[config.mk]
export PLATFORM = asap7
export DESIGN_NAME = mudi_issue_ctrl
export DESIGN_NICKNAME = d
export VERILOG_FILES = /design/src/rtl/mudi_issue_ctrl.sv
export SDC_FILE = /design/constraint.sdc
export NUM_CORES = 1
export LEC_CHECK = 0
export CAP_MARGIN = 20
export CORE_AREA = 1 1 5.1 5.3
export CORNER = TC
export CTS_BUF_LIST = BUFx4_ASAP7_75t_R BUFx8_ASAP7_75t_R
export DETAILED_ROUTE_END_ITERATION = 10
export DIE_AREA = 0 0 6.1 6.3
export DONT_BUFFER_PORTS = 1
export GPL_TIMING_DRIVEN = 0
export SYNTH_ARGS = -nofsm -noshare
export SYNTH_HDL_FRONTEND = slang
export SYNTH_SLANG_ARGS = --single-unit
[constraint.sdc]
# times in ps, capacitances in fF
create_clock -name clk -period 300 [get_ports clk]
set_input_delay 0 -clock clk [delete_from_list [all_inputs] [get_ports clk]]
set_output_delay 0 -clock clk [all_outputs]
set_load 3 [all_outputs]
[src/rtl/mudi_issue_ctrl.sv]
// E-stage issue controller for the multiply/divide unit with a private latency countdown.
// Optional busy cross-check against the MD unit enabled by defining MUDI_ISSUE_CHECK_EN.
module mudi_issue_ctrl #(
    parameter int MUL_LAT = 5,
    parameter int DIV_LAT = 10
) (
    input  logic       clk,
    input  logic       reset,
    input  logic       d_is_md,
    input  logic [3:0] e_op,
    input  logic       e_hold,
    input  logic       e_kill,
    input  logic       md_busy,
    output logic       start,
    output logic [2:0] mudi_op,
    output logic       hi_write,
    output logic       lo_write,
    output logic       hi_read,
    output logic       lo_read,
    output logic       stall_d,
    output logic       chk_err
);

    localparam int CNT_W = $clog2(DIV_LAT + 1);

    typedef enum logic [3:0] {
        OP_NONE  = 4'd0,
        OP_MULT  = 4'd1,
        OP_MULTU = 4'd2,
        OP_DIV   = 4'd3,
        OP_DIVU  = 4'd4,
        OP_MTHI  = 4'd5,
        OP_MTLO  = 4'd6,
        OP_MFHI  = 4'd7,
        OP_MFLO  = 4'd8
    } op_t;

    logic [CNT_W-1:0] cnt;
    logic             issued;
    logic             is_arith;
    logic             is_mul;
    logic             is_mt;
    logic             fire;
    logic             busy_pred;

    always_comb begin
        is_arith  = (e_op >= OP_MULT) && (e_op <= OP_DIVU);
        is_mul    = (e_op == OP_MULT) || (e_op == OP_MULTU);
        is_mt     = (e_op == OP_MTHI) || (e_op == OP_MTLO);
        // issued outranks the decode so a held instruction never fires twice
        fire      = ~reset & (is_arith | is_mt) & ~e_kill & ~issued & (cnt == '0);
        start     = fire & is_arith;
        mudi_op   = start ? 3'(e_op - 4'd1) : '0;
        hi_write  = fire & (e_op == OP_MTHI);
        lo_write  = fire & (e_op == OP_MTLO);
        hi_read   = ~reset & (e_op == OP_MFHI) & ~e_kill;
        lo_read   = ~reset & (e_op == OP_MFLO) & ~e_kill;
        busy_pred = ~reset & (start | (cnt != '0));
        stall_d   = d_is_md & busy_pred;
    end

    always_ff @(posedge clk) begin
        if (reset) begin
            cnt    <= '0;
            issued <= 1'b0;
        end else begin
            if (start)
                cnt <= is_mul ? CNT_W'(MUL_LAT) : CNT_W'(DIV_LAT);
            else if (cnt != '0)
                cnt <= cnt - CNT_W'(1);

            if (fire && e_hold)
                issued <= 1'b1;
            else if (!e_hold || e_kill)
                issued <= 1'b0;
        end
    end

`ifdef MUDI_ISSUE_CHECK_EN
    logic chk_q;

    always_ff @(posedge clk) begin
        if (reset) begin
            chk_q <= 1'b0;
        end else if (busy_pred != md_busy) begin
            chk_q <= 1'b1;
`ifndef SYNTHESIS
            $display("mudi_issue_ctrl: busy prediction differs at %0t cnt=%0d", $time, cnt);
`endif
        end
    end

    assign chk_err = chk_q & ~reset;
`else
    logic unused_md_busy;
    assign unused_md_busy = md_busy;
    assign chk_err        = 1'b0;
`endif

endmodule

==> impl_results.md, run 1 <==
* Worst-Skew Late Latency at 45 ps
* Sw Pwr at about 0.000042 W
* Die Y at between 6 and 7 um
* Inserted Diodes at 0
* Setup TNS at 0 ps
* Root Buffer: BUFx4
* Count leader, synth: INVx1
* Routed vias/inst at just over 5
* Placement row count at 15
* Share of cells above drive strength 1 at 40.30%
* Bufs on Longest Clock Path at 2
* Largest net degree at the start of global routing at 8
* Final worst-path cycle share at ~90%
* GRT Util Overall at 4.077%
* Status: completed
* Seq/Total Area, Yosys at about a quarter
* Initial core utilization at 34.58%
* Final HPWL from detailed placement at 87.80 um
* Kind of critical path: flip-flop to output pin
* Cells after Synth at between 50 and 60
* Fmax at 3717 MHz
* Int Power at 0.00009338 W
* Die Area at approximately 38 sq um
* HP Class: primary input to flip-flop
* DRT iter0 DRCs at 10
* Die Width at approximately 6.1 um
* Final min period at 269.0 ps
* Final GP Congestion at 0.4830
* CP Cell Sequence: AND4x1 -> AND4x2 -> AND3x2 -> AND2x4
* Avg Synthesized Cell Area at around 0.11 sq um
* H-tree depth at 1
* Placeable Area at 16.40 sq um
* Number of hold buffers added after CTS at 10
* Max stage delay on crit path at 65 ps
* # clock sinks at 5
* First-pass GRT wire length at 190 um
* I/O pins at 20
* Ys Warns at 1
* Overflow after GRT at 0
* DR WL M4 at ~14 um
* PwrDens at between 15,000 and 20,000 nW/um^2
* Largest area contributor in the netlist: DFFHQNx1
* RSZ-0062 raised after global routing: false
* Mapped cell area at about 5.7 sq um
* Area contributors post-synth: DFFHQNx1 26%, AND3x1 9.3%, AND4x1 9.0%, INVx1 8.5%, AND2x2 4.6%
* Pre-antenna DRT Iters at 2
* Top-area cell type share of the netlist area at 25.71%
* Post-layout power at 0.0001350 W
* Clk network pwr share at 23.7%
* Fin area at 7.727 sq um
* Worst EP required at 300 ps
* Critical path endpoint category: output pin
* Combinational share of power at 48.4%
* WL M3 at 54 um
* CP arrival at 269 ps
* Top_reg_cell synth: DFFHQNx1
* Routed WL per cell at 1.227 um
* Port Buffers at 0
* Sw frac at 30.84%
* Static Leak at 6.134 nW
* Syn-to-layout area delta at 36.24%
* Worst VDD drop at ~2.9 mV
* Total CTS buffers at 3
* Clk slew on worst S/H paths at 11 ps
* Max-slew violations at 0
* Final Setup Violations at 0
* Final core utilization at 47.11%
* # Post-CTS Setup Buffers at 0
* Startpoint types: flip-flop
* Via count at 489
* Final nets at 78
* CTS tree: done
* DRT antenna net count at 0
* Most instantiated cells after synthesis: 11 x INVx1, 6 x AND3x1, 5 x AND4x1, 5 x DFFHQNx1, 3 x AND2x2
* CP max stage cell: DFFHQNx1
* M2 wire length at 37 um
* Routed WL at between 100 and 150 um
* Reg power frac at 27.9%
* Hold Vio Cnt, Final at 0
* DRC violations left at 0
* Synth unique cells at 21
* Worst slew pin tran at approximately 46 ps
* CP Max Fanout at 5
* Vias in the first global route at 501
* Max cap viols at 0
* Slew headroom at 85.76%
* Worst clock skew at 1.204 ps
* Placed Area at between 6 and 7 sq um
* Asr flop ratio synth at 0%
* Synth Register Bits at 5
* PostCTS Resize Cnt at 0
-- state kept, by name, summed over array words and instances, names as in the netlist --
signal,count
issued,1
cnt,4
-- cells by family (layout without fill, tap and decap cells) --
| group | count (synthesis) | in the layout | share of synthesized area, % |
|---|---|---|---|
| compound gates | 8 | 8 | 17.74 |
| xor+xnor | 1 | 1 | 2.828 |
| buf+inv | 13 | 27 | 11.05 |
| flops | 5 | 5 | 25.71 |
| other cells | 1 | 2 | 0.7712 |
| simple gates | 24 | 24 | 41.90 |
-- path summary, 6_finish.rpt --
path,to,slack [ps],from,cells after the start
setup / recovery,mudi_op[0],31,cnt[2],4
hold / removal,cnt[1],2,reset,4
setup reg to reg,issued,46,cnt[2],6
hold reg to reg,cnt[0],87,cnt[0],2
-- power by group through the flow --
stage / Clock, W / Combinational (W) / Sequential (W)
global route: 0.0000333 / 0.0000693 / 0.0000383
global placement: 0 / 0.0000615 / 0.0000381
CTS: 0.0000321 / 0.0000656 / 0.0000378
floorplan: 0 / 0.0000579 / 0.0000376
detailed placement: 0 / 0.0000613 / 0.0000383
finish: 0.0000319 / 0.0000654 / 0.0000377
-- area by class of cell --
class / instances / area [sq um]
clock buffers: 4 / 0.4082
well taps: 30 / 0.8748
inverters: 11 / 0.4811
flip-flops and latches: 5 / 1.458
repair buffers: 10 / 0.7290
plain buffers: 2 / 0.1458
fillers: 99 / 8.675
tie cells: 2 / 0.08748
multi-input cells: 33 / 3.543
-- per-layer routing --
layer	share of wire (%)	vias up	global-route usage [%]
M7	0	-	0
M6	0	0	0
M5	10	0	3.047
M4	12	13	3.096
M3	45	38	7.730
M2	31	232	6.339
M1	-	206	-
-- worst max-delay path: cells and delay by family (launching register included) --
family | cells | cell delay (ps)
and+or+nand+nor | 4 | 158
DFF | 1 | 65
-- metrics by stage --
step | hold WS, ps | cells | worst slack, ps
floorplan | -5.291 | 53 | 71.90
global placement | -4.928 | 83 | 63.59
detailed placement | -4.896 | 83 | 62.74
CTS | 0.09234 | 97 | 29.03
global route | 2.817 | 97 | 21.66
finish | 1.820 | 97 | 30.95
-- layout by cell type (no fill, tap or decap), drive strengths merged --
| cell type | n |
|---|---|
| AND2 | 4 |
| AND3 | 7 |
| AND4 | 7 |
| AO21 | 1 |
| AO31 | 1 |
| AO32 | 2 |
| AOI21 | 2 |
| BUF | 16 |
| DFFHQN | 5 |
| INV | 11 |
| NAND3 | 1 |
| NOR2 | 2 |
| OA21 | 1 |
| OAI21 | 1 |
| OR2 | 1 |
| OR3 | 2 |
| TIELO | 2 |
| XNOR2 | 1 |
(Power assumes the default switching activity.)
==> run 2, diff against run 1 <==
--- a/config.mk
+++ b/config.mk
@@ -13,6 +13,7 @@
 export DIE_AREA = 0 0 6.1 6.3
 export DONT_BUFFER_PORTS = 1
 export GPL_TIMING_DRIVEN = 0
+export REMOVE_ABC_BUFFERS = 1
 export SYNTH_ARGS = -nofsm -noshare
 export SYNTH_HDL_FRONTEND = slang
 export SYNTH_SLANG_ARGS = --single-unit
==> constraint.sdc (replaced) <==
# times in ps, capacitances in fF
create_clock -name clk -period 230 [get_ports clk]
set_input_delay 0 -clock clk [delete_from_list [all_inputs] [get_ports clk]]
set_output_delay 0 -clock clk [all_outputs]
set_load 3 [all_outputs]
==> run 2 against run 1 <==
The run now ends with setup timing unresolved. Routed wire length rose by 8.4%. Design area is 6.2% higher. Clock power grew 30%. Via count increased by 4.5%. Die area did not move. First-iteration DRC count grew to 3.3 times the previous value. Total power increased by 43%. Sequential share of layout area is 1.1 points lower. Critical path depth unchanged. Critical endpoint is now stall_d. Largest cell class unchanged.
==> impl_results.md, run 2 (synthesis results as in run 1) <==
* CP arrival at 248 ps (-21 ps)
* Routed WL per cell at 1.303 um (+6.2%)
* Routed WL at 129 um (+8.4%)
* Most common cell after layout, fill and taps aside: INVx1
* Worst-Skew Late Latency at 45 ps (about the same)
* Max stage delay on crit path at 64 ps (-2 ps)
* HP Class: primary input to flip-flop
* Clk slew on worst S/H paths at 11 ps (about the same)
* Die Width at 6.100 um (unchanged)
* Final worst-path cycle share at 107.9%
* Pre-antenna DRT Iters at 2 (unchanged)
* CP max stage cell: DFFHQNx1
* Placeable Area at 16.40 sq um (unchanged)
* Combinational share of power at 53.2% (+4.8 points)
* Port Buffers at 0 (unchanged)
* Placement row count at 15 (unchanged)
* Routed vias/inst at 5.162 (+2.4%)
* Placed cells at 81 (-2.4%)
* Die Area at 38.43 sq um (unchanged)
* Final GP Congestion at 0.4751 (-1.6%)
* Sw frac at 30.66% (-0.18 points)
* Worst EP required at 230 ps (-70 ps)
* DR WL M4 at 18 um (+29%)
* Max cap viols at 0 (unchanged)
* Startpoint types: flip-flop
* Final nets at 80 (+2.6%)
* Final Setup Violations at 7 (+7)
* Int Power at 0.0001336 W (+43%)
* Bufs on Longest Clock Path at 2 (unchanged)
* Inserted Diodes at 0 (unchanged)
* Most frequent cells in the layout: 10 x INVx1, 9 x BUFx2, 5 x AND3x1, 5 x DFFHQNx1, 5 x BUFx3
* M2 wire length at 41 um (+11%)
* CP Max Fanout at 5 (unchanged)
* Overflow after GRT at 0 (unchanged)
* Root Buffer: BUFx4
* Fillers at 89 (-10%)
* Fin cells at 99 (+2.1%)
* Worst slack, placed at -6.245 ps (-68.98 ps)
* Hold Vio Cnt, Final at 0 (unchanged)
* Static Leak at 6.794 nW (+11%)
* Total CTS buffers at 3 (unchanged)
* RSZ-0062 raised after global routing: true
* Fmax at 4029 MHz
* Kind of critical path: flip-flop to output pin
* I/O pins at 20 (unchanged)
* DRT antenna net count at 0 (unchanged)
* Placed Area at 6.444 sq um (-2.2%)
* Failing checks: setup timing
* Post-layout power at 0.0001927 W (+43%)
* Final core utilization at 50.04% (+2.9 points)
* Regs by FF count: cnt (4), issued (1)
* Fin area at 8.209 sq um (+6.2%)
* # clock sinks at 5 (unchanged)
* Worst VDD drop at 4.968 mV (+73%)
* Largest net degree at the start of global routing at 8 (unchanged)
* CTS tree: done
* Max-slew violations at 0 (unchanged)
* Reg power frac at 25.3% (-2.6 points)
* WL M3 at 59 um (+9.3%)
* Final min period at 248.2 ps
* Largest reg by FF count: cnt
* Via count at 511 (+4.5%)
* H-tree depth at 1 (unchanged)
* Sw Pwr at 0.00005908 W (+42%)
* DRT iter0 DRCs at 33 (+23)
* DRC violations left at 0 (unchanged)
* Vias in the first global route at 509 (+1.6%)
* CP Cell Sequence: AND4x1 -> AND4x2 -> AO31x2 -> AND3x4
* Critical path endpoint category: output pin
* Status: finished with violations
* Final worst slack at -18.17 ps (-49.13 ps)
* Worst clock skew at 1.056 ps (-0.1487 ps)
* PwrDens at 23,470 nW/um^2 (+34%)
* Slew headroom at 87.16% (+1.4 points)
* GRT Util Overall at 4.136% (+0.059 points)
* Syn-to-layout area delta at 44.72%
* Final HPWL from detailed placement at 87.80 um (unchanged)
* Die Y at 6.300 um (unchanged)
* Max reg flops at 4 (unchanged)
* First-pass GRT wire length at 198 um (+4.2%)
* Share of cells above drive strength 1 at 47.83% (+7.5 points)
* Initial core utilization at 34.58% (unchanged)
* Clk network pwr share at 21.6% (-2.1 points)
* Worst slew pin tran at 41.10 ps (-4.471 ps)
run 2: changes by cell type in the layout (fill, tap and decap cells not counted), sizes merged:
cell / change
BUF: +2
run 2: what timing repair did:
action,4_1_cts,5_1_grt
hold buffers,9,0
gates cloned,0,0
endpoints found under the hold margin,5,0
setup buffers,3,2
resized for setup,6,0
pin swaps,10,2
setup endpoints to repair,5,11
run 2: through the flow:
step | TNS, ps | hold WS (ps)
final | -65.80 | 0.6952
after global routing | -108.2 | 3.152
after CTS | -101.2 | 0.4804
after detailed placement | -6.245 | -4.707
after global placement | -6.403 | -4.784
after floorplan | 0 | -5.291
run 2: critical path, delay by kind of cell (launching register included):
family	cells	cell delay, ps
flops	1	64
compound gates	1	26
simple gates	3	112
run 2: layout make-up:
| class | count | area [sq um] | share of cell area, % |
|---|---|---|---|
| Multi-Input combinational cell | 33 | 3.791 | 46.18 |
| Inverter | 11 | 0.4957 | 6.039 |
| Timing Repair Buffer | 14 | 1.094 | 13.32 |
| Tie cell | 2 | 0.08748 | 1.066 |
| Clock buffer | 4 | 0.4082 | 4.973 |
| Tap cell | 30 | 0.8748 | 10.66 |
| Sequential cell | 5 | 1.458 | 17.76 |
run 2: metal layers:
layer	up-vias	part of all wire, %	GRT usage (%)
M4	11	14	2.867
M3	39	46	8.299
M5	0	7.8	1.959
M6	0	0	0
M1	210	-	-
M2	251	32	7.172
M7	-	0	0
run 2: power groups by stage:
stage               sequential (W)  combinational, W  clock [W]
floorplan                0.0000490         0.0000749          0
global placement         0.0000497         0.0000798          0
detailed placement       0.0000500         0.0000796          0
CTS                      0.0000493         0.0000948  0.0000417
global route             0.0000492          0.000107  0.0000425
finish                   0.0000487          0.000102  0.0000415
run 2: path summary, 6_finish.rpt:
check,startpoint,end,slack (ps),cells after the start
setup / recovery,cnt[0],stall_d,-18,4
hold / removal,reset,cnt[3],0.7,4
setup reg to reg,cnt[0],cnt[1],-2,6
hold reg to reg,cnt[3],cnt[3],75,2
